<file path="config.mk">
export PLATFORM = ihp-sg13g2
export DESIGN_NAME = vector_lane_pipe
export DESIGN_NICKNAME = d
export VERILOG_FILES = /design/src/rtl/vlp_pkg.sv /design/src/rtl/vlp_lane_alu.sv /design/src/rtl/vector_lane_pipe.sv
export SDC_FILE = /design/constraint.sdc
export NUM_CORES = 1
export LEC_CHECK = 0
export BUFFER_PORTS_ARGS = -buffer_cell sg13g2_buf_1
export CORE_UTILIZATION = 45
export DETAILED_ROUTE_END_ITERATION = 10
export GPL_ROUTABILITY_DRIVEN = 0
export MAX_ROUTING_LAYER = Metal4
export PLACE_DENSITY_LB_ADDON = 0.3
export SETUP_SLACK_MARGIN = 0.02
export SLEW_MARGIN = 15
export SYNTH_ARGS = -nofsm -noshare
export SYNTH_HDL_FRONTEND = slang
export SYNTH_SLANG_ARGS = --single-unit
export TNS_END_PERCENT = 100
</file>
<file path="constraint.sdc">
create_clock -name clk -period 2 [get_ports clk]
set_clock_uncertainty 0.2 [all_clocks]
set_input_delay 0.2 -clock clk [delete_from_list [all_inputs] [get_ports clk]]
set_output_delay 0.2 -clock clk [all_outputs]
set_load 0.005 [all_outputs]
</file>
<file path="src/rtl/vlp_pkg.sv">
// Shared types and constants for vector_lane_pipe: lane opcodes, lane saturation value and
// done-counter width.
package vlp_pkg;

  typedef enum logic [2:0] {
    OpAdd   = 3'b000,
    OpSub   = 3'b001,
    OpAnd   = 3'b010,
    OpOr    = 3'b011,
    OpXor   = 3'b100,
    OpAdds  = 3'b101,
    OpMinu  = 3'b110,
    OpBcast = 3'b111
  } vlp_op_e;

  localparam int unsigned MAX_LANE_W = 64;
  // Sliced down to the lane width at the point of use.
  localparam logic [MAX_LANE_W-1:0] ALL_ONES = '1;

  localparam int unsigned DONE_W = 16;

endpackage

</file>
<file path="src/rtl/vlp_lane_alu.sv">
// One unsigned lane of the vector datapath. Opcode 101 saturates only when
// VECTOR_LANE_PIPE_SAT_EN is defined; otherwise it is a plain wrap-around add.
module vlp_lane_alu
  import vlp_pkg::*;
#(
  parameter int unsigned LANE_W = 8
) (
  input  vlp_op_e           op,
  input  logic [LANE_W-1:0] a,
  input  logic [LANE_W-1:0] b,
  input  logic [LANE_W-1:0] b_lane0,
  output logic [LANE_W-1:0] y
);

  logic [LANE_W-1:0] sum;

`ifdef VECTOR_LANE_PIPE_SAT_EN
  logic carry;
  assign {carry, sum} = {1'b0, a} + {1'b0, b};
`else
  assign sum = a + b;
`endif

  always_comb begin
    y = '0;
    unique case (op)
      OpAdd:   y = sum;
      OpSub:   y = a - b;
      OpAnd:   y = a & b;
      OpOr:    y = a | b;
      OpXor:   y = a ^ b;
`ifdef VECTOR_LANE_PIPE_SAT_EN
      OpAdds:  y = carry ? ALL_ONES[LANE_W-1:0] : sum;
`else
      OpAdds:  y = sum;
`endif
      OpMinu:  y = (a < b) ? a : b;
      OpBcast: y = b_lane0;
      default: y = '0;
    endcase
  end

endmodule

</file>
<file path="src/rtl/vector_lane_pipe.sv">
// Elastic DEPTH-stage vector lane pipeline: result computed into stage 0, later stages only
// delay it. Optional lane saturation for opcode 101 via VECTOR_LANE_PIPE_SAT_EN.
module vector_lane_pipe
  import vlp_pkg::*;
#(
  parameter int unsigned LANES  = 8,
  parameter int unsigned LANE_W = 8,
  parameter int unsigned DEPTH  = 3,
  parameter int unsigned TAG_W  = 3
) (
  input  logic                      clk,
  input  logic                      reset,
  input  logic                      in_valid,
  output logic                      in_ready,
  input  logic [2:0]                in_op,
  input  logic [LANES*LANE_W-1:0]   in_a,
  input  logic [LANES*LANE_W-1:0]   in_b,
  input  logic [TAG_W-1:0]          in_tag,
  input  logic                      flush,
  output logic                      out_valid,
  input  logic                      out_ready,
  output logic [LANES*LANE_W-1:0]   out_data,
  output logic [TAG_W-1:0]          out_tag,
  output logic                      busy,
  output logic [DONE_W-1:0]         done_count
);

  localparam int unsigned DATA_W = LANES * LANE_W;

  logic [DEPTH-1:0]  valid_q, valid_d;
  logic [DEPTH-1:0]  load;
  logic              load_acc;
  logic [DATA_W-1:0] data_q [DEPTH];
  logic [DATA_W-1:0] data_d [DEPTH];
  logic [TAG_W-1:0]  tag_q  [DEPTH];
  logic [TAG_W-1:0]  tag_d  [DEPTH];
  logic [DONE_W-1:0] done_count_q, done_count_d;
  logic [DATA_W-1:0] alu_y;
  logic              in_fire, out_fire;

  for (genvar i = 0; i < LANES; i++) begin : g_lane
    vlp_lane_alu #(
      .LANE_W (LANE_W)
    ) u_alu (
      .op      (vlp_op_e'(in_op)),
      .a       (in_a[i*LANE_W +: LANE_W]),
      .b       (in_b[i*LANE_W +: LANE_W]),
      .b_lane0 (in_b[LANE_W-1:0]),
      .y       (alu_y[i*LANE_W +: LANE_W])
    );
  end

  // A stage may load when it is empty or everything downstream of it advances.
  always_comb begin
    load     = '0;
    load_acc = !valid_q[DEPTH-1] || out_ready;
    load[DEPTH-1] = load_acc;
    for (int k = int'(DEPTH) - 2; k >= 0; k--) begin
      load_acc = !valid_q[k] || load_acc;
      load[k]  = load_acc;
    end
  end

  assign in_ready  = load[0] && !flush && !reset;
  assign in_fire   = in_valid && in_ready;
  assign out_valid = valid_q[DEPTH-1];
  assign out_fire  = out_valid && out_ready;

  always_comb begin
    valid_d      = valid_q;
    data_d       = data_q;
    tag_d        = tag_q;
    done_count_d = done_count_q;

    if (load[0]) begin
      valid_d[0] = in_fire;
      if (in_fire) begin
        data_d[0] = alu_y;
        tag_d[0]  = in_tag;
      end
    end

    for (int k = 1; k < int'(DEPTH); k++) begin
      if (load[k]) begin
        valid_d[k] = valid_q[k-1];
        // Bubbles move forward without disturbing held data.
        if (valid_q[k-1]) begin
          data_d[k] = data_q[k-1];
          tag_d[k]  = tag_q[k-1];
        end
      end
    end

    if (flush) begin
      valid_d = '0;
    end

    if (out_fire) begin
      done_count_d = done_count_q + DONE_W'(1);
    end
  end

  always_ff @(posedge clk) begin
    if (reset) begin
      valid_q      <= '0;
      done_count_q <= '0;
      for (int k = 0; k < int'(DEPTH); k++) begin
        data_q[k] <= '0;
        tag_q[k]  <= '0;
      end
    end else begin
      valid_q      <= valid_d;
      data_q       <= data_d;
      tag_q        <= tag_d;
      done_count_q <= done_count_d;
    end
  end

  assign out_data   = data_q[DEPTH-1];
  assign out_tag    = tag_q[DEPTH-1];
  assign busy       = |valid_q;
  assign done_count = done_count_q;

endmodule

</file>
<file path="ihp-sg13g2_excerpts/config.mk">
# Excerpt of ihp-sg13g2/config.mk
# A value set with ?= is a default, which the design's own settings replace.
export DONT_USE_CELLS += \
sg13g2_lgcp_1 \
sg13g2_sighold \
sg13g2_slgcp_1 \
sg13g2_dfrbp_2
export IO_PLACER_V ?= Metal2
export IO_PLACER_H ?= Metal3
export MIN_ROUTING_LAYER    ?= Metal2
export MAX_ROUTING_LAYER    ?= Metal5
</file>
<file path="ihp-sg13g2_excerpts/tech.lef">
# Excerpt of ihp-sg13g2/lef/sg13g2_tech.lef
LAYER Metal1
  TYPE ROUTING ;
  DIRECTION HORIZONTAL ;
  PITCH 0.42 ;
  WIDTH 0.16 ;
END Metal1
LAYER Metal2
  TYPE ROUTING ;
  DIRECTION VERTICAL ;
  PITCH 0.48 ;
  WIDTH 0.20 ;
END Metal2
LAYER Metal3
  TYPE ROUTING ;
  DIRECTION HORIZONTAL ;
  PITCH 0.42 ;
  WIDTH 0.20 ;
END Metal3
LAYER Metal4
  TYPE ROUTING ;
  DIRECTION VERTICAL ;
  PITCH 0.48 ;
  WIDTH 0.20 ;
END Metal4
LAYER Metal5
  TYPE ROUTING ;
  DIRECTION HORIZONTAL ;
  PITCH 0.42 ;
  WIDTH 0.20 ;
END Metal5
# Excerpt of ihp-sg13g2/lef/sg13g2_stdcell.lef
SITE CoreSite
  CLASS CORE ;
  SIZE 0.48 BY 3.78 ;
END CoreSite
</file>
<file path="ihp-sg13g2_excerpts/setRC.tcl">
# Excerpt of ihp-sg13g2/setRC.tcl
# kohm/um and pF/um, for estimates until the routed wires are extracted.
set_layer_rc -layer Metal2 -resistance 2.53519E-03 -capacitance 1.69121E-04
set_layer_rc -layer Metal3 -resistance 1.54329E-03 -capacitance 1.82832E-04
set_layer_rc -layer Metal4 -resistance 6.31424E-04 -capacitance 1.66454E-04
set_layer_rc -layer Metal5 -resistance 6.84051E-04 -capacitance 8.57431E-05
set_wire_rc -signal -resistance 2.07259E-03 -capacitance 1.73072E-04
set_wire_rc -clock -resistance 2.48603E-03 -capacitance 1.44812E-04
</file>
<file path="ihp-sg13g2_excerpts/cells.lib">
/* Excerpt of the cell library that the flow read, with its values unchanged. Cells: for some kinds
   of gate, the type with the most instances after synthesis of run 1. Some cells of the worst setup
   path after synthesis of run 1 are included. Some of that path's arcs have their delay table, with
   only the index points near the path's slews and loads. Of an arc's conditions, only those that
   set its delay on the path are kept. Other cells, attributes and tables are omitted. */
/* ihp-sg13g2/lib/sg13g2_stdcell_typ_1p20V_25C.lib */
library (sg13g2_stdcell_typ_1p20V_25C) {
  delay_model : table_lookup;
  capacitive_load_unit (1,pf);
  leakage_power_unit : "1pW";
  time_unit : "1ns";
  voltage_unit : "1V";
  nom_temperature : 25;
  nom_voltage : 1.2;
  operating_conditions (sg13g2_stdcell_typ_1p20V_25C) {
    process : 1;
    temperature : 25;
    voltage : 1.2;
  }
  lu_table_template (TIMING_DELAY_7x7ds1) {
    variable_1 : input_net_transition;
    variable_2 : total_output_net_capacitance;
  }
  cell (sg13g2_a21oi_1) {
    area : 9.072;
    cell_leakage_power : 114.477;
    pin (Y) {
      direction : "output";
      function : "!((A1*A2)+B1)";
    }
    pin (A1) {
      direction : "input";
      capacitance : 0.00301392;
    }
    pin (A2) {
      direction : "input";
      capacitance : 0.00304949;
    }
    pin (B1) {
      direction : "input";
      capacitance : 0.00287829;
    }
  }
  cell (sg13g2_and3_2) {
    area : 12.7008;
    pin (X) {
      direction : "output";
      function : "(A*B*C)";
      timing () {
        related_pin : "C";
        timing_sense : positive_unate;
        timing_type : combinational;
        cell_rise (TIMING_DELAY_7x7ds1) {
          index_1 ("0.0186, 0.0966");
          index_2 ("0.001, 0.0468, 0.078");
          values ( \
            "0.125011, 0.213921, 0.259106", \
            "0.155033, 0.24422, 0.289768" \
          );
        }
      }
    }
    pin (A) {
      direction : "input";
      capacitance : 0.00255446;
    }
    pin (B) {
      direction : "input";
      capacitance : 0.00252396;
    }
    pin (C) {
      direction : "input";
      capacitance : 0.00252784;
    }
  }
  cell (sg13g2_and4_1) {
    area : 14.5152;
    pin (X) {
      direction : "output";
      function : "(A*B*C*D)";
      timing () {
        related_pin : "D";
        timing_sense : positive_unate;
        timing_type : combinational;
        cell_rise (TIMING_DELAY_7x7ds1) {
          index_1 ("0.0966, 0.174");
          index_2 ("0.001, 0.0234");
          values ( \
            "0.167619, 0.250848", \
            "0.188147, 0.272422" \
          );
        }
      }
    }
    pin (A) {
      direction : "input";
      capacitance : 0.00236977;
    }
    pin (B) {
      direction : "input";
      capacitance : 0.00249579;
    }
    pin (C) {
      direction : "input";
      capacitance : 0.00249119;
    }
    pin (D) {
      direction : "input";
      capacitance : 0.00249915;
    }
  }
  cell (sg13g2_buf_1) {
    area : 7.2576;
    cell_leakage_power : 110.317;
    pin (X) {
      direction : "output";
      function : "A";
    }
    pin (A) {
      direction : "input";
      capacitance : 0.00226339;
    }
  }
  cell (sg13g2_buf_8) {
    area : 23.5872;
    pin (X) {
      direction : "output";
      function : "A";
      timing () {
        related_pin : "A";
        timing_sense : positive_unate;
        timing_type : combinational;
        cell_rise (TIMING_DELAY_7x7ds1) {
          index_1 ("0.0186, 0.0966");
          index_2 ("0.001, 0.1872, 0.312");
          values ( \
            "0.0558704, 0.128711, 0.172578", \
            "0.0936785, 0.167695, 0.211413" \
          );
        }
      }
    }
    pin (A) {
      direction : "input";
      capacitance : 0.00856578;
    }
  }
  cell (sg13g2_dfrbpq_1) {
    area : 48.9888;
    pin (Q) {
      direction : "output";
      function : "IQ";
      timing () {
        related_pin : "CLK";
        timing_sense : non_unate;
        timing_type : rising_edge;
        cell_rise (TIMING_DELAY_7x7ds1) {
          index_1 ("0.0186, 0.0966");
          index_2 ("0.001, 0.0234");
          values ( \
            "0.156312, 0.221556", \
            "0.193883, 0.259702" \
          );
        }
      }
    }
    pin (CLK) {
      direction : "input";
      capacitance : 0.00276968;
    }
    pin (D) {
      direction : "input";
      capacitance : 0.00141962;
    }
    pin (RESET_B) {
      direction : "input";
      capacitance : 0.00508666;
    }
    ff (IQ,IQN) {
      clear : "RESET_B'";
      clocked_on : "CLK";
      next_state : "D";
    }
  }
  cell (sg13g2_nand2_1) {
    area : 7.2576;
    cell_leakage_power : 81.2456;
    pin (Y) {
      direction : "output";
      function : "!(A*B)";
    }
    pin (A) {
      direction : "input";
      capacitance : 0.00288593;
    }
    pin (B) {
      direction : "input";
      capacitance : 0.00297812;
    }
  }
  cell (sg13g2_nand4_1) {
    area : 10.8864;
    pin (Y) {
      direction : "output";
      function : "!(A*B*C*D)";
      timing () {
        related_pin : "D";
        timing_sense : negative_unate;
        timing_type : combinational;
        cell_fall (TIMING_DELAY_7x7ds1) {
          index_1 ("0.0186, 0.0966");
          index_2 ("0.001, 0.0234");
          values ( \
            "0.0829563, 0.26089", \
            "0.108794, 0.289985" \
          );
        }
      }
    }
    pin (A) {
      direction : "input";
      capacitance : 0.00287103;
    }
    pin (B) {
      direction : "input";
      capacitance : 0.00301034;
    }
    pin (C) {
      direction : "input";
      capacitance : 0.00302907;
    }
    pin (D) {
      direction : "input";
      capacitance : 0.00299934;
    }
  }
  cell (sg13g2_nor3_2) {
    area : 16.3296;
    pin (Y) {
      direction : "output";
      function : "!(A+B+C)";
      timing () {
        related_pin : "C";
        timing_sense : negative_unate;
        timing_type : combinational;
        cell_rise (TIMING_DELAY_7x7ds1) {
          index_1 ("0.174, 0.3294");
          index_2 ("0.001, 0.0468");
          values ( \
            "0.0837911, 0.313448", \
            "0.103388, 0.372808" \
          );
        }
      }
    }
    pin (A) {
      direction : "input";
      capacitance : 0.00575969;
    }
    pin (B) {
      direction : "input";
      capacitance : 0.0057518;
    }
    pin (C) {
      direction : "input";
      capacitance : 0.00557185;
    }
  }
  cell (sg13g2_xor2_1) {
    area : 14.5152;
    pin (X) {
      direction : "output";
      function : "(A^B)";
      timing () {
        related_pin : "B";
        timing_sense : positive_unate;
        timing_type : combinational;
        when : "!A";
        cell_fall (TIMING_DELAY_7x7ds1) {
          index_1 ("0.0186, 0.0966, 0.174");
          index_2 ("0.001, 0.0234");
          values ( \
            "0.0809645, 0.141876", \
            "0.112178, 0.174534", \
            "0.133433, 0.197358" \
          );
        }
      }
    }
    pin (A) {
      direction : "input";
      capacitance : 0.00574527;
    }
    pin (B) {
      direction : "input";
      capacitance : 0.00513561;
    }
  }
}
</file>
======== Use of the excerpt's cells after synthesis of run 1 ========
instances and area
  library cell      count  area (sq um)
  nand2_1           417    3026.4
  buf_1             281    2039.4
  a21oi_1           279    2531.1
  dfrbpq_1          220    10777.5
  xor2_1            55     798.3
  nand4_1           22     239.5
  buf_8             13     306.6
  and4_1            3      43.5
  nor3_2            1      16.3
  and3_2            1      12.7
  other types (26)  1253   12506.5
  all cells         2545   32297.9

======== Cell delays on the worst setup path before layout of run 1 ========
No wires, ideal clock.
start of the path
  kind .................................... reg2reg
  launch clock arrival .................... 0.0000 ns
arcs
  library cell  pins      edge in and out  slew at the input (ns)  output load (pF)  arc delay (ns)  output arrival (ns)
  dfrbpq_1      CLK -> Q  rise -> rise     0.0000                  0.0139            0.1849          0.1849
  nand3_1       B -> Y    rise -> fall     0.0668                  0.0105            0.1291          0.3140
  nor2_2        B -> Y    fall -> rise     0.1158                  0.0108            0.0918          0.4059
  and3_2        C -> X    rise -> rise     0.0775                  0.0087            0.1627          0.5686
  buf_8         A -> X    rise -> rise     0.0455                  0.0144            0.0742          0.6428
  nand4_1       D -> Y    rise -> fall     0.0221                  0.0133            0.1820          0.8248
  nor3_2        C -> Y    fall -> rise     0.1825                  0.0108            0.1343          0.9591
  and4_1        D -> X    rise -> rise     0.1251                  0.0087            0.2040          1.1630
  buf_8         A -> X    rise -> rise     0.0611                  0.0144            0.0818          1.2448
  nand4_1       D -> Y    rise -> fall     0.0228                  0.0050            0.1166          1.3614
  xor2_1        B -> X    fall -> fall     0.0984                  0.0055            0.1251          1.4865
  nor2_2        B -> Y    fall -> rise     0.0653                  0.0014            0.0447          1.5312
at the end point
  arrival time ............................ 1.5312 ns
  required time ........................... 1.6798 ns
  setup slack ............................. 0.1486 ns

==> metrics, run 1 <==
status complete, no violations; post-synthesis simple-gate area fraction 26.0%; Die Span Y 303 um; pin count of the biggest net entering global routing 9; WP data required 1.99 ns; Flop pwr share 53.9%; NumNets Final 3136; DPL Wire Length 64300 um; Tot Pwr 11300 uW; Yosys cell types 36; synth top area cells dfrbpq_1 (33%), nand2_1 (9.4%), a21oi_1 (7.8%); hold crit path type in -> reg; switching power 2350 uW; setup ws final 0.0692 ns; global route total overflow 0; Post-synth top flop dfrbpq_1; Setup WS pre-CTS -0.221 ns; Max-Cap Viols 0; ratio of cells with drive above 1 in the final layout 4.04%; fin. max-slew vios 0; H-tree lvl count 2; CTS Buf Count 33; final setup fails 0; synthesized cell area 0.0323 sq mm; Crit Path Category in -> reg; vias in the first global route 18100; Buf/Inv on CP 2; largest area contributor in the netlist dfrbpq_1; Hold Fails Final Rpt 0; area share of the largest cell type after synthesis 33.4%; TAP cells 0; placed insts 2942; clock sinks 220; peak supply drop 10.7 mV; top-count cell post-synth nand2_1; max incr delay on CP 0.38 ns; # IOs 225; Starting Density 45.7%; PwrDens 307 mW/mm^2; antenna violations before repair 0; row cnt 70; Sw Ratio 20.7%; global-route wire length before repair 120000 um; Die Area 0.0918 sq mm; CTS Buffer Depth 3; Slew @ Worst Pin 0.364 ns; Compound-Gate Fraction of Synth Area 20.4%; Final Non-Filler Cells 2996; combinational power share 15.5%; routed vias/inst 6.07; largest family of logic cells by synthesized area simple AND/OR/NAND/NOR gates; Yosys reg bits 220; clock network power share 30.7%; Crit-path slowest cell dlygate4sd3_1; area grow syn2layout 14.3%; Leakage 2.25 uW; cell internal pwr 8980 uW; Max Freq 518 MHz; initial DRC count 1057; filler cell count 4251; ANT nets after route 0; Root Buffer buf_8; Ys Warns 1; period utilization 96.5%; CP Launch Type input pin; Post-Syn Instances 2545; relative slew slack 85.5%; clock latency at the later pin of the worst-skew pair 0.31 ns; CTS tree built; n_diodes 0; GRT Util Overall 14.9%; Initial DRT Pass Iterations 5; mux contribution to synthesized area 3.20%; DRC 0; Mean Syn Cell Area 12.7 sq um; XOR/XNOR share of the synthesized area 5.48%; Final Critical Period 1.93 ns; final core utilization 52.2%; port bufs 224; via count 18200; Post-synth top cells nand2_1 (417), buf_1 (281), a21oi_1 (279), dfrbpq_1 (220), nor2_1 (211); crit end category flop; Core ar. 0.0707 sq mm; crit path max fanout 4; Seq/Total Area, Yosys 33.4%; chip width 303 um; max-fanout violation count 0; routed wire length 78700 um; CP Cell Sequence buf_1 > dlygate4sd3_1 > nand3_1 > nor2_2 > and3_2 > nand4_1 > nor3_2 > and4_2 > nand4_1 > xor2_1 > nor2_2; CP Data Arrival Time 1.92 ns; routed len/inst 26.3 um; clock-pin slew on the worst setup and hold paths 0.03 ns; Crit path max-delay family simple AND/OR/NAND/NOR gates
-- routing by layer --
| metal | up-vias | wire (um) | GRT usage, % |
|---|---|---|---|
| Metal5 | - | 0 | - |
| Metal4 | 0 | 3950 | 0.582 |
| Metal3 | 587 | 36800 | 18.1 |
| Metal2 | 8242 | 38000 | 25.3 |
| Metal1 | 9353 | - | - |
-- cell usage in the layout, fill, tap and decap left out, types with 2 or more instances in the layout --
| cell | n |
|---|---|
| o21ai_1 | 171 |
| or3_1 | 4 |
| buf_4 | 8 |
| and3_1 | 13 |
| a21oi_1 | 277 |
| tiehi | 220 |
| and2_1 | 44 |
| buf_2 | 39 |
| xor2_1 | 55 |
| and4_2 | 2 |
| nor2b_1 | 46 |
| dlygate4sd3_1 | 13 |
| inv_2 | 2 |
| mux2_1 | 57 |
| a22oi_1 | 53 |
| or2_1 | 37 |
| nor3_1 | 81 |
| nand4_1 | 22 |
| or4_1 | 7 |
| dfrbpq_1 | 220 |
| nor4_1 | 20 |
| nand3_1 | 56 |
| nor3_2 | 2 |
| xnor2_1 | 67 |
| a21oi_2 | 3 |
| nand3b_1 | 6 |
| nor2_1 | 211 |
| buf_8 | 25 |
| a21o_2 | 3 |
| a21o_1 | 28 |
| buf_1 | 485 |
| buf_16 | 28 |
| nor2_2 | 2 |
| nand2b_1 | 49 |
| nand2_1 | 416 |
| a221oi_1 | 106 |
| nor2b_2 | 3 |
| inv_1 | 110 |
-- final cells by class --
class                   count  area, sq um  area share [%]
clock buffers              33         1390            3.76
multi-input cells        1845        17900            48.4
repair buffers            565         4670            12.7
tie cells                 220         1600            4.33
inverters                 112          613            1.66
clock inverters             1         10.9          0.0295
flip-flops and latches    220        10800            29.2
-- what timing repair did --
item                       in CTS  in global routing
pin swaps                       0                  8
resized for setup               1                 14
hold endpoints to repair        9                  0
hold buffers                   13                  0
setup endpoints to repair       4                 82
setup buffers                   0                  7
-- flip-flops by register name, summed over array words and instances (netlist names) --
name and count:
tag_q 6, done_count 16, valid_q 3, out_tag 3
out_data 64, data_q 128
-- power groups by stage --
| stage | Clock [uW] | Combinational (uW) | Sequential [uW] |
|---|---|---|---|
| after CTS | 3520 | 1710 | 6110 |
| after floorplan | 0 | 1290 | 6140 |
| after global routing | 3680 | 1920 | 6110 |
| after global placement | 0 | 1640 | 6160 |
| after detailed placement | 0 | 1690 | 6160 |
| final | 3470 | 1750 | 6110 |
-- cell families (layout without fill, tap and decap cells) --
group | Yosys count | in the layout
AND/OR/NAND/NOR | 1025 | 1025
AO/OA/AOI/OAI | 641 | 641
buffers and inverters | 479 | 711
flip-flops | 220 | 220
XOR/XNOR | 122 | 122
multiplexers | 57 | 57
other | 1 | 220
-- through the flow --
stage | instance area (sq um) | hold WS, ns | setup TNS (ns)
2_1_floorplan | 33900 | 0.0731 | 0
3_3_place_gp | 35200 | 0.0819 | -0.668
3_5_place_dp | 35200 | 0.0834 | -1.46
4_1_cts | 36800 | 0.00294 | 0
5_1_grt | 36900 | 0.0184 | -0.000356
6_report | 36900 | 0.0388 | 0
-- worst paths after layout --
path                                  start  slack (ns)              to  depth (start not counted)
worst min-delay path                in_a[5]        0.04     data_q[133]                          4
worst max-delay path              out_ready        0.07  done_count[15]                         11
worst max register to register   valid_q[2]        0.13     data_q[187]                         12
worst min register to register  data_q[187]        0.09     data_q[123]                          2
-- worst register-to-register path, delay by kind of cell, from the launching register on --
| kind | cells | stage delay [ns] |
|---|---|---|
| flops | 1 | 0.20 |
| buf+inv | 3 | 0.27 |
| compound gates | 6 | 0.72 |
| simple gates | 3 | 0.34 |
Power figures use the tool's default switching activity.
==> inputs of run 2 (changes only) <==
--- a/config.mk
+++ b/config.mk
@@ -7,6 +7,7 @@
 export LEC_CHECK = 0
 export BUFFER_PORTS_ARGS = -buffer_cell sg13g2_buf_1
 export CORE_UTILIZATION = 45
+export CTS_BUF_LIST = sg13g2_buf_8
 export DETAILED_ROUTE_END_ITERATION = 10
 export GPL_ROUTABILITY_DRIVEN = 0
 export MAX_ROUTING_LAYER = Metal4
==> metrics, run 2 (same netlist as run 1, synthesis figures left out) <==
status complete, no violations; H-tree lvl count 2 (unchanged); Max-Cap Viols 0 (unchanged); Sw Ratio 21.2% (+0.44 points); worst r2r src valid_q[2]; CTS Buf Count 33 (unchanged); final core utilization 51.2% (-1.0 points); Metal2 Resource Use GR 24.9% (-0.40 points); hold crit path type in -> reg; TAP cells 0 (unchanged); hold path startpoint out_ready; row cnt 70 (unchanged); clock network power share 22.9% (-7.8 points); NumNets Final 3128 (-0.26%); Flop pwr share 60.0% (+6.1 points); DPL Wire Length 64300 um (unchanged); routed wire length 77900 um (-1.1%); global route total overflow 0 (unchanged); busiest grt layer Metal2; port bufs 224 (unchanged); chip width 303 um (unchanged); Root Buffer buf_8; clock-pin slew on the worst setup and hold paths 0.03 ns (about the same); pin count of the biggest net entering global routing 9 (unchanged); vias in the first global route 18000 (-0.25%); CTS Buffer Depth 3 (unchanged); Hold Fails Final Rpt 0 (unchanged); crit end category flop; global-route wire length before repair 119000 um (-0.54%); Max Freq 532 MHz (+2.8%); combinational power share 17.2% (+1.7 points); GRT Util Overall 14.8% (-0.14 points); # IOs 225 (unchanged); Core ar. 0.0707 sq mm (unchanged); initial DRC count 1154 (+9.2%); antenna violations before repair 0 (unchanged); Tot Pwr 10200 uW (-10%); GR Util Metal3 18.0% (-0.087 points); peak supply drop 13.7 mV (+28%); max-fanout violation count 0 (unchanged); cell internal pwr 8010 uW (-11%); most flop-heavy register data_q; fin. max-slew vios 0 (unchanged); ANT nets after route 0 (unchanged); WP data required 1.95 ns (-0.04 ns); CP Launch Type input pin; routed len/inst 26.1 um (-0.84%); CP Data Arrival Time 1.82 ns (-0.10 ns); Final Critical Period 1.88 ns (-0.0523 ns); final setup fails 0 (unchanged); Largest register FFs 128 (unchanged); Die Span Y 303 um (unchanged); CP Launch Point flush; commonest non-fill, non-tap cell in the layout buf_1; unrepaired setup endpoints after global routing false; clock sinks 220 (unchanged); ratio of cells with drive above 1 in the final layout 3.85% (-0.19 points); period utilization 93.9% (-2.6 points); CTS tree built; Leakage 2.28 uW (+1.1%); relative slew slack 85.4% (-0.13 points); Initial DRT Pass Iterations 5 (unchanged); DRC 0 (unchanged); PwrDens 281 mW/mm^2 (-8.6%); crit path max fanout 8 (+4); clock latency at the later pin of the worst-skew pair 0.27 ns (-0.04 ns); Slew @ Worst Pin 0.367 ns (+0.00326 ns); Die Area 0.0918 sq mm (unchanged); commonest cells after routing, fill and taps aside buf_1 (486), nand2_1 (416), a21oi_1 (275); via count 18100 (-0.21%); Crit Path Category in -> reg; routed vias/inst 6.07 (about the same); switching power 2150 uW (-8.4%); Starting Density 45.7% (unchanged); Metal4 GRT Util 0.623% (+0.042 points); area grow syn2layout 12.1%; n_diodes 0 (unchanged)
run 2: changes by cell type in the layout (fill, tap and decap cells not counted), sizes merged:
cell,change
dlygate4sd3,-4
buf,-3
run 2: metal layers:
metal | up-vias | routed length (um)
Metal5 | - | 0
Metal1 | 9337 | -
Metal3 | 642 | 36500
Metal2 | 8165 | 37200
Metal4 | 0 | 4130
run 2: layout make-up:
| type | instances | area [sq um] |
|---|---|---|
| flip-flops and latches | 220 | 10800 |
| clock buffers | 34 | 802 |
| inverters | 112 | 613 |
| clock inverters | 1 | 5.44 |
| tie cells | 220 | 1600 |
| repair buffers | 557 | 4570 |
| multi-input cells | 1845 | 17900 |
| fillers | 4307 | 34500 |
run 2: critical path, stage by stage:
cell	delay, ns
dlygate4sd3_1	0.36
buf_1	0.07
or2_1	0.14
a21oi_2	0.11
nand2_2	0.09
buf_8	0.10
a21o_1	0.20
nor4_1	0.19
o21ai_1	0.13
o21ai_1	0.15
a221oi_1	0.09
run 2: what timing repair did:
| action | in CTS | in global routing |
|---|---|---|
| setup endpoints to repair | 4 | 45 |
| pin swaps | 0 | 1 |
| setup buffers | 0 | 3 |
| gates resized for setup | 1 | 9 |
| endpoints found under the hold margin | 7 | 0 |
| cloned | 0 | 0 |
| hold buffers | 9 | 0 |
run 2: worst paths after layout:
path / end / slack (ns) / cells after the start
max: data_q[190] / 0.12 / 11
max reg2reg: data_q[190] / 0.14 / 10
min reg2reg: data_q[123] / 0.09 / 2
min: done_count[2] / 0.06 / 5
run 2: power groups by stage:
stage,Combinational [uW],Sequential [uW],Clock [uW]
4_1_cts,1700,6100,2370
6_report,1740,6100,2330
3_5_place_dp,1690,6160,0
5_1_grt,1910,6100,2530
2_1_floorplan,1290,6140,0
3_3_place_gp,1640,6160,0
run 2: per-stage QoR:
| stage | cells | hold slack [ns] | area, sq um | worst slack, ns | TNS (ns) |
|---|---|---|---|---|---|
| 2_1_floorplan | 2764 | 0.0731 | 33900 | 0.149 | 0 |
| 3_3_place_gp | 2942 | 0.0819 | 35200 | -0.139 | -0.668 |
| 3_5_place_dp | 2942 | 0.0834 | 35200 | -0.221 | -1.46 |
| 4_1_cts | 2986 | 0.00890 | 36100 | 0.0608 | 0 |
| 5_1_grt | 2989 | 0.0505 | 36200 | 0.0267 | 0 |
| 6_report | 2989 | 0.0596 | 36200 | 0.122 | 0 |
==> inputs of run 3 (changes only) <==
--- a/config.mk
+++ b/config.mk
@@ -6,6 +6,7 @@
 export NUM_CORES = 1
 export LEC_CHECK = 0
 export BUFFER_PORTS_ARGS = -buffer_cell sg13g2_buf_1
+export CORE_ASPECT_RATIO = 1.1
 export CORE_UTILIZATION = 45
 export CTS_BUF_LIST = sg13g2_buf_8
 export DETAILED_ROUTE_END_ITERATION = 10
==> metrics, run 3 (same netlist as run 1, synthesis figures left out) <==
H-tree lvl count 2 (unchanged); Starting Density 45.9% (+0.27 points); Crit-path slowest cell and4_2; Initial DRT Pass Iterations 5 (unchanged); commonest non-fill, non-tap cell in the layout buf_1; CTS tree built; R2R Setup Slk 0.15 ns (about the same); routed vias/inst 6.07 (about the same); n_diodes 0 (unchanged); crit path max fanout 5 (-3); Largest register FFs 128 (unchanged); global route total overflow 0 (unchanged); max-fanout violation count 0 (unchanged); # IOs 225 (unchanged); clock latency at the later pin of the worst-skew pair 0.28 ns (about the same); Root Buffer buf_8; final setup fails 0 (unchanged); TAP cells 0 (unchanged); Crit Path Category reg -> reg; Leakage 2.24 uW (-1.6%); ratio of cells with drive above 1 in the final layout 3.66% (-0.19 points); Max-Cap Viols 0 (unchanged); CTS Buffer Depth 3 (unchanged); Buf/Inv on CP 0 (-3); clock-pin slew on the worst setup and hold paths 0.03 ns (about the same); Metal3 WL post-DR 36800 um (+0.60%); GRT Util Overall 15.3% (+0.54 points); DPL Wire Length 65700 um (+2.1%); routed wire length 79000 um (+1.4%); Max Freq 542 MHz (+1.7%); peak supply drop 5.79 mV (-58%); CTS Buf Count 33 (unchanged); Hold Fails Final Rpt 0 (unchanged); fin. max-slew vios 0 (unchanged); status complete, no violations; most flop-heavy register data_q; routed len/inst 26.3 um (+0.73%); antenna violations before repair 0 (unchanged); hold crit path type in -> reg; NumNets Final 3148 (+0.64%); commonest cells after routing, fill and taps aside buf_1 (518), nand2_1 (416), a21oi_1 (275); CP Data Arrival Time 1.80 ns (-0.02 ns); vias in the first global route 18300 (+1.4%); WP data required 1.95 ns (about the same); chip width 290 um (-4.1%); CP Launch Type flop; Die Span Y 316 um (+4.3%); ANT nets after route 0 (unchanged); Hold Slack 0.0677 ns (+0.00805 ns); Die Area 0.0918 sq mm (about the same); period utilization 92.3% (-1.6 points); max incr delay on CP 0.24 ns (-0.12 ns); unrepaired setup endpoints after global routing false; via count 18300 (+0.72%); final core utilization 51.4% (+0.21 points); Final Critical Period 1.85 ns (-0.0318 ns); port bufs 224 (unchanged); Metal4 WL 4590 um (+11%); pin count of the biggest net entering global routing 9 (unchanged); initial DRC count 1221 (+5.8%); relative slew slack 84.5% (-0.91 points); row cnt 73 (+4.3%); clock sinks 220 (unchanged); Slew @ Worst Pin 0.390 ns (+0.0229 ns); Metal2 Wirelength 37700 um (+1.1%); area grow syn2layout 11.9%; CP Cell Sequence nand3_1 > nor2_2 > and3_2 > nand4_1 > nor3_2 > and4_2 > nand4_1 > xor2_1 > nor2_2; Core ar. 0.0703 sq mm (-0.58%); DRC 0 (unchanged); PwrDens 281 mW/mm^2 (+0.14%); crit end category flop; global-route wire length before repair 121000 um (+2.1%); Crit path max-delay family simple AND/OR/NAND/NOR gates
[run 3: changes by cell type in the layout (fill, tap and decap cells not counted), moves of 2 or more]
cell / change
buf_8: -12
inv_2: +2
dlygate4sd3_1: -4
buf_1: +32
buf_2: +3
[run 3: per-stage QoR]
step	instance area, sq um	setup WS (ns)	power [uW]	cells	setup TNS, ns
6_report	36200	0.153	10200	3009	0
5_1_grt	36200	0.0254	10500	3009	0
4_1_cts	36100	0.0291	10100	3008	0
3_5_place_dp	35200	-0.310	7850	2968	-5.14
3_3_place_gp	35200	-0.207	7800	2967	-4.05
2_1_floorplan	33900	0.149	7430	2764	0
[run 3: routing by layer]
metal | GRT usage, % | share of wire (%) | vias up
Metal4 | 0.567 | 5.8 | 0
Metal5 | - | 0 | -
Metal3 | 18.3 | 47 | 632
Metal1 | - | - | 9394
Metal2 | 26.4 | 48 | 8249
[run 3: tightest hold or removal path: stages]
cell and delay (ns):
buf_1 0.08, nand3_1 0.07, nor2_2 0.05, xnor2_1 0.07
nor2_1 0.03
[run 3: report_power, final]
| group | internal, uW | switching, uW |
|---|---|---|
| registers | 6060 | 35.5 |
| clock network | 1220 | 1100 |
| logic | 686 | 1050 |
| total | 7970 | 2190 |
[run 3: cell type report]
class	instances	area, sq um
multi-input combinational	1845	17900
tie	220	1600
fill	4330	34200
clock buffer	33	778
sequential	220	10800
clock inverter	2	14.5
inverter	112	613
timing repair buffer	577	4500
[run 3: repair_timing]
action	in CTS	in global routing
endpoints found under the setup margin	3	51
hold endpoints to repair	5	0
pin swaps	0	5
gates resized for setup	1	10
hold buffers	5	0
setup buffers	0	1
[run 3: path summary, 6_finish.rpt]
| check | start | cells after the start | to |
|---|---|---|---|
| max | valid_q[2] | 9 | done_count[15] |
| min | out_ready | 5 | done_count[2] |
| max reg2reg | valid_q[2] | 9 | done_count[15] |
| min reg2reg | tag_q[5] | 2 | out_tag[2] |
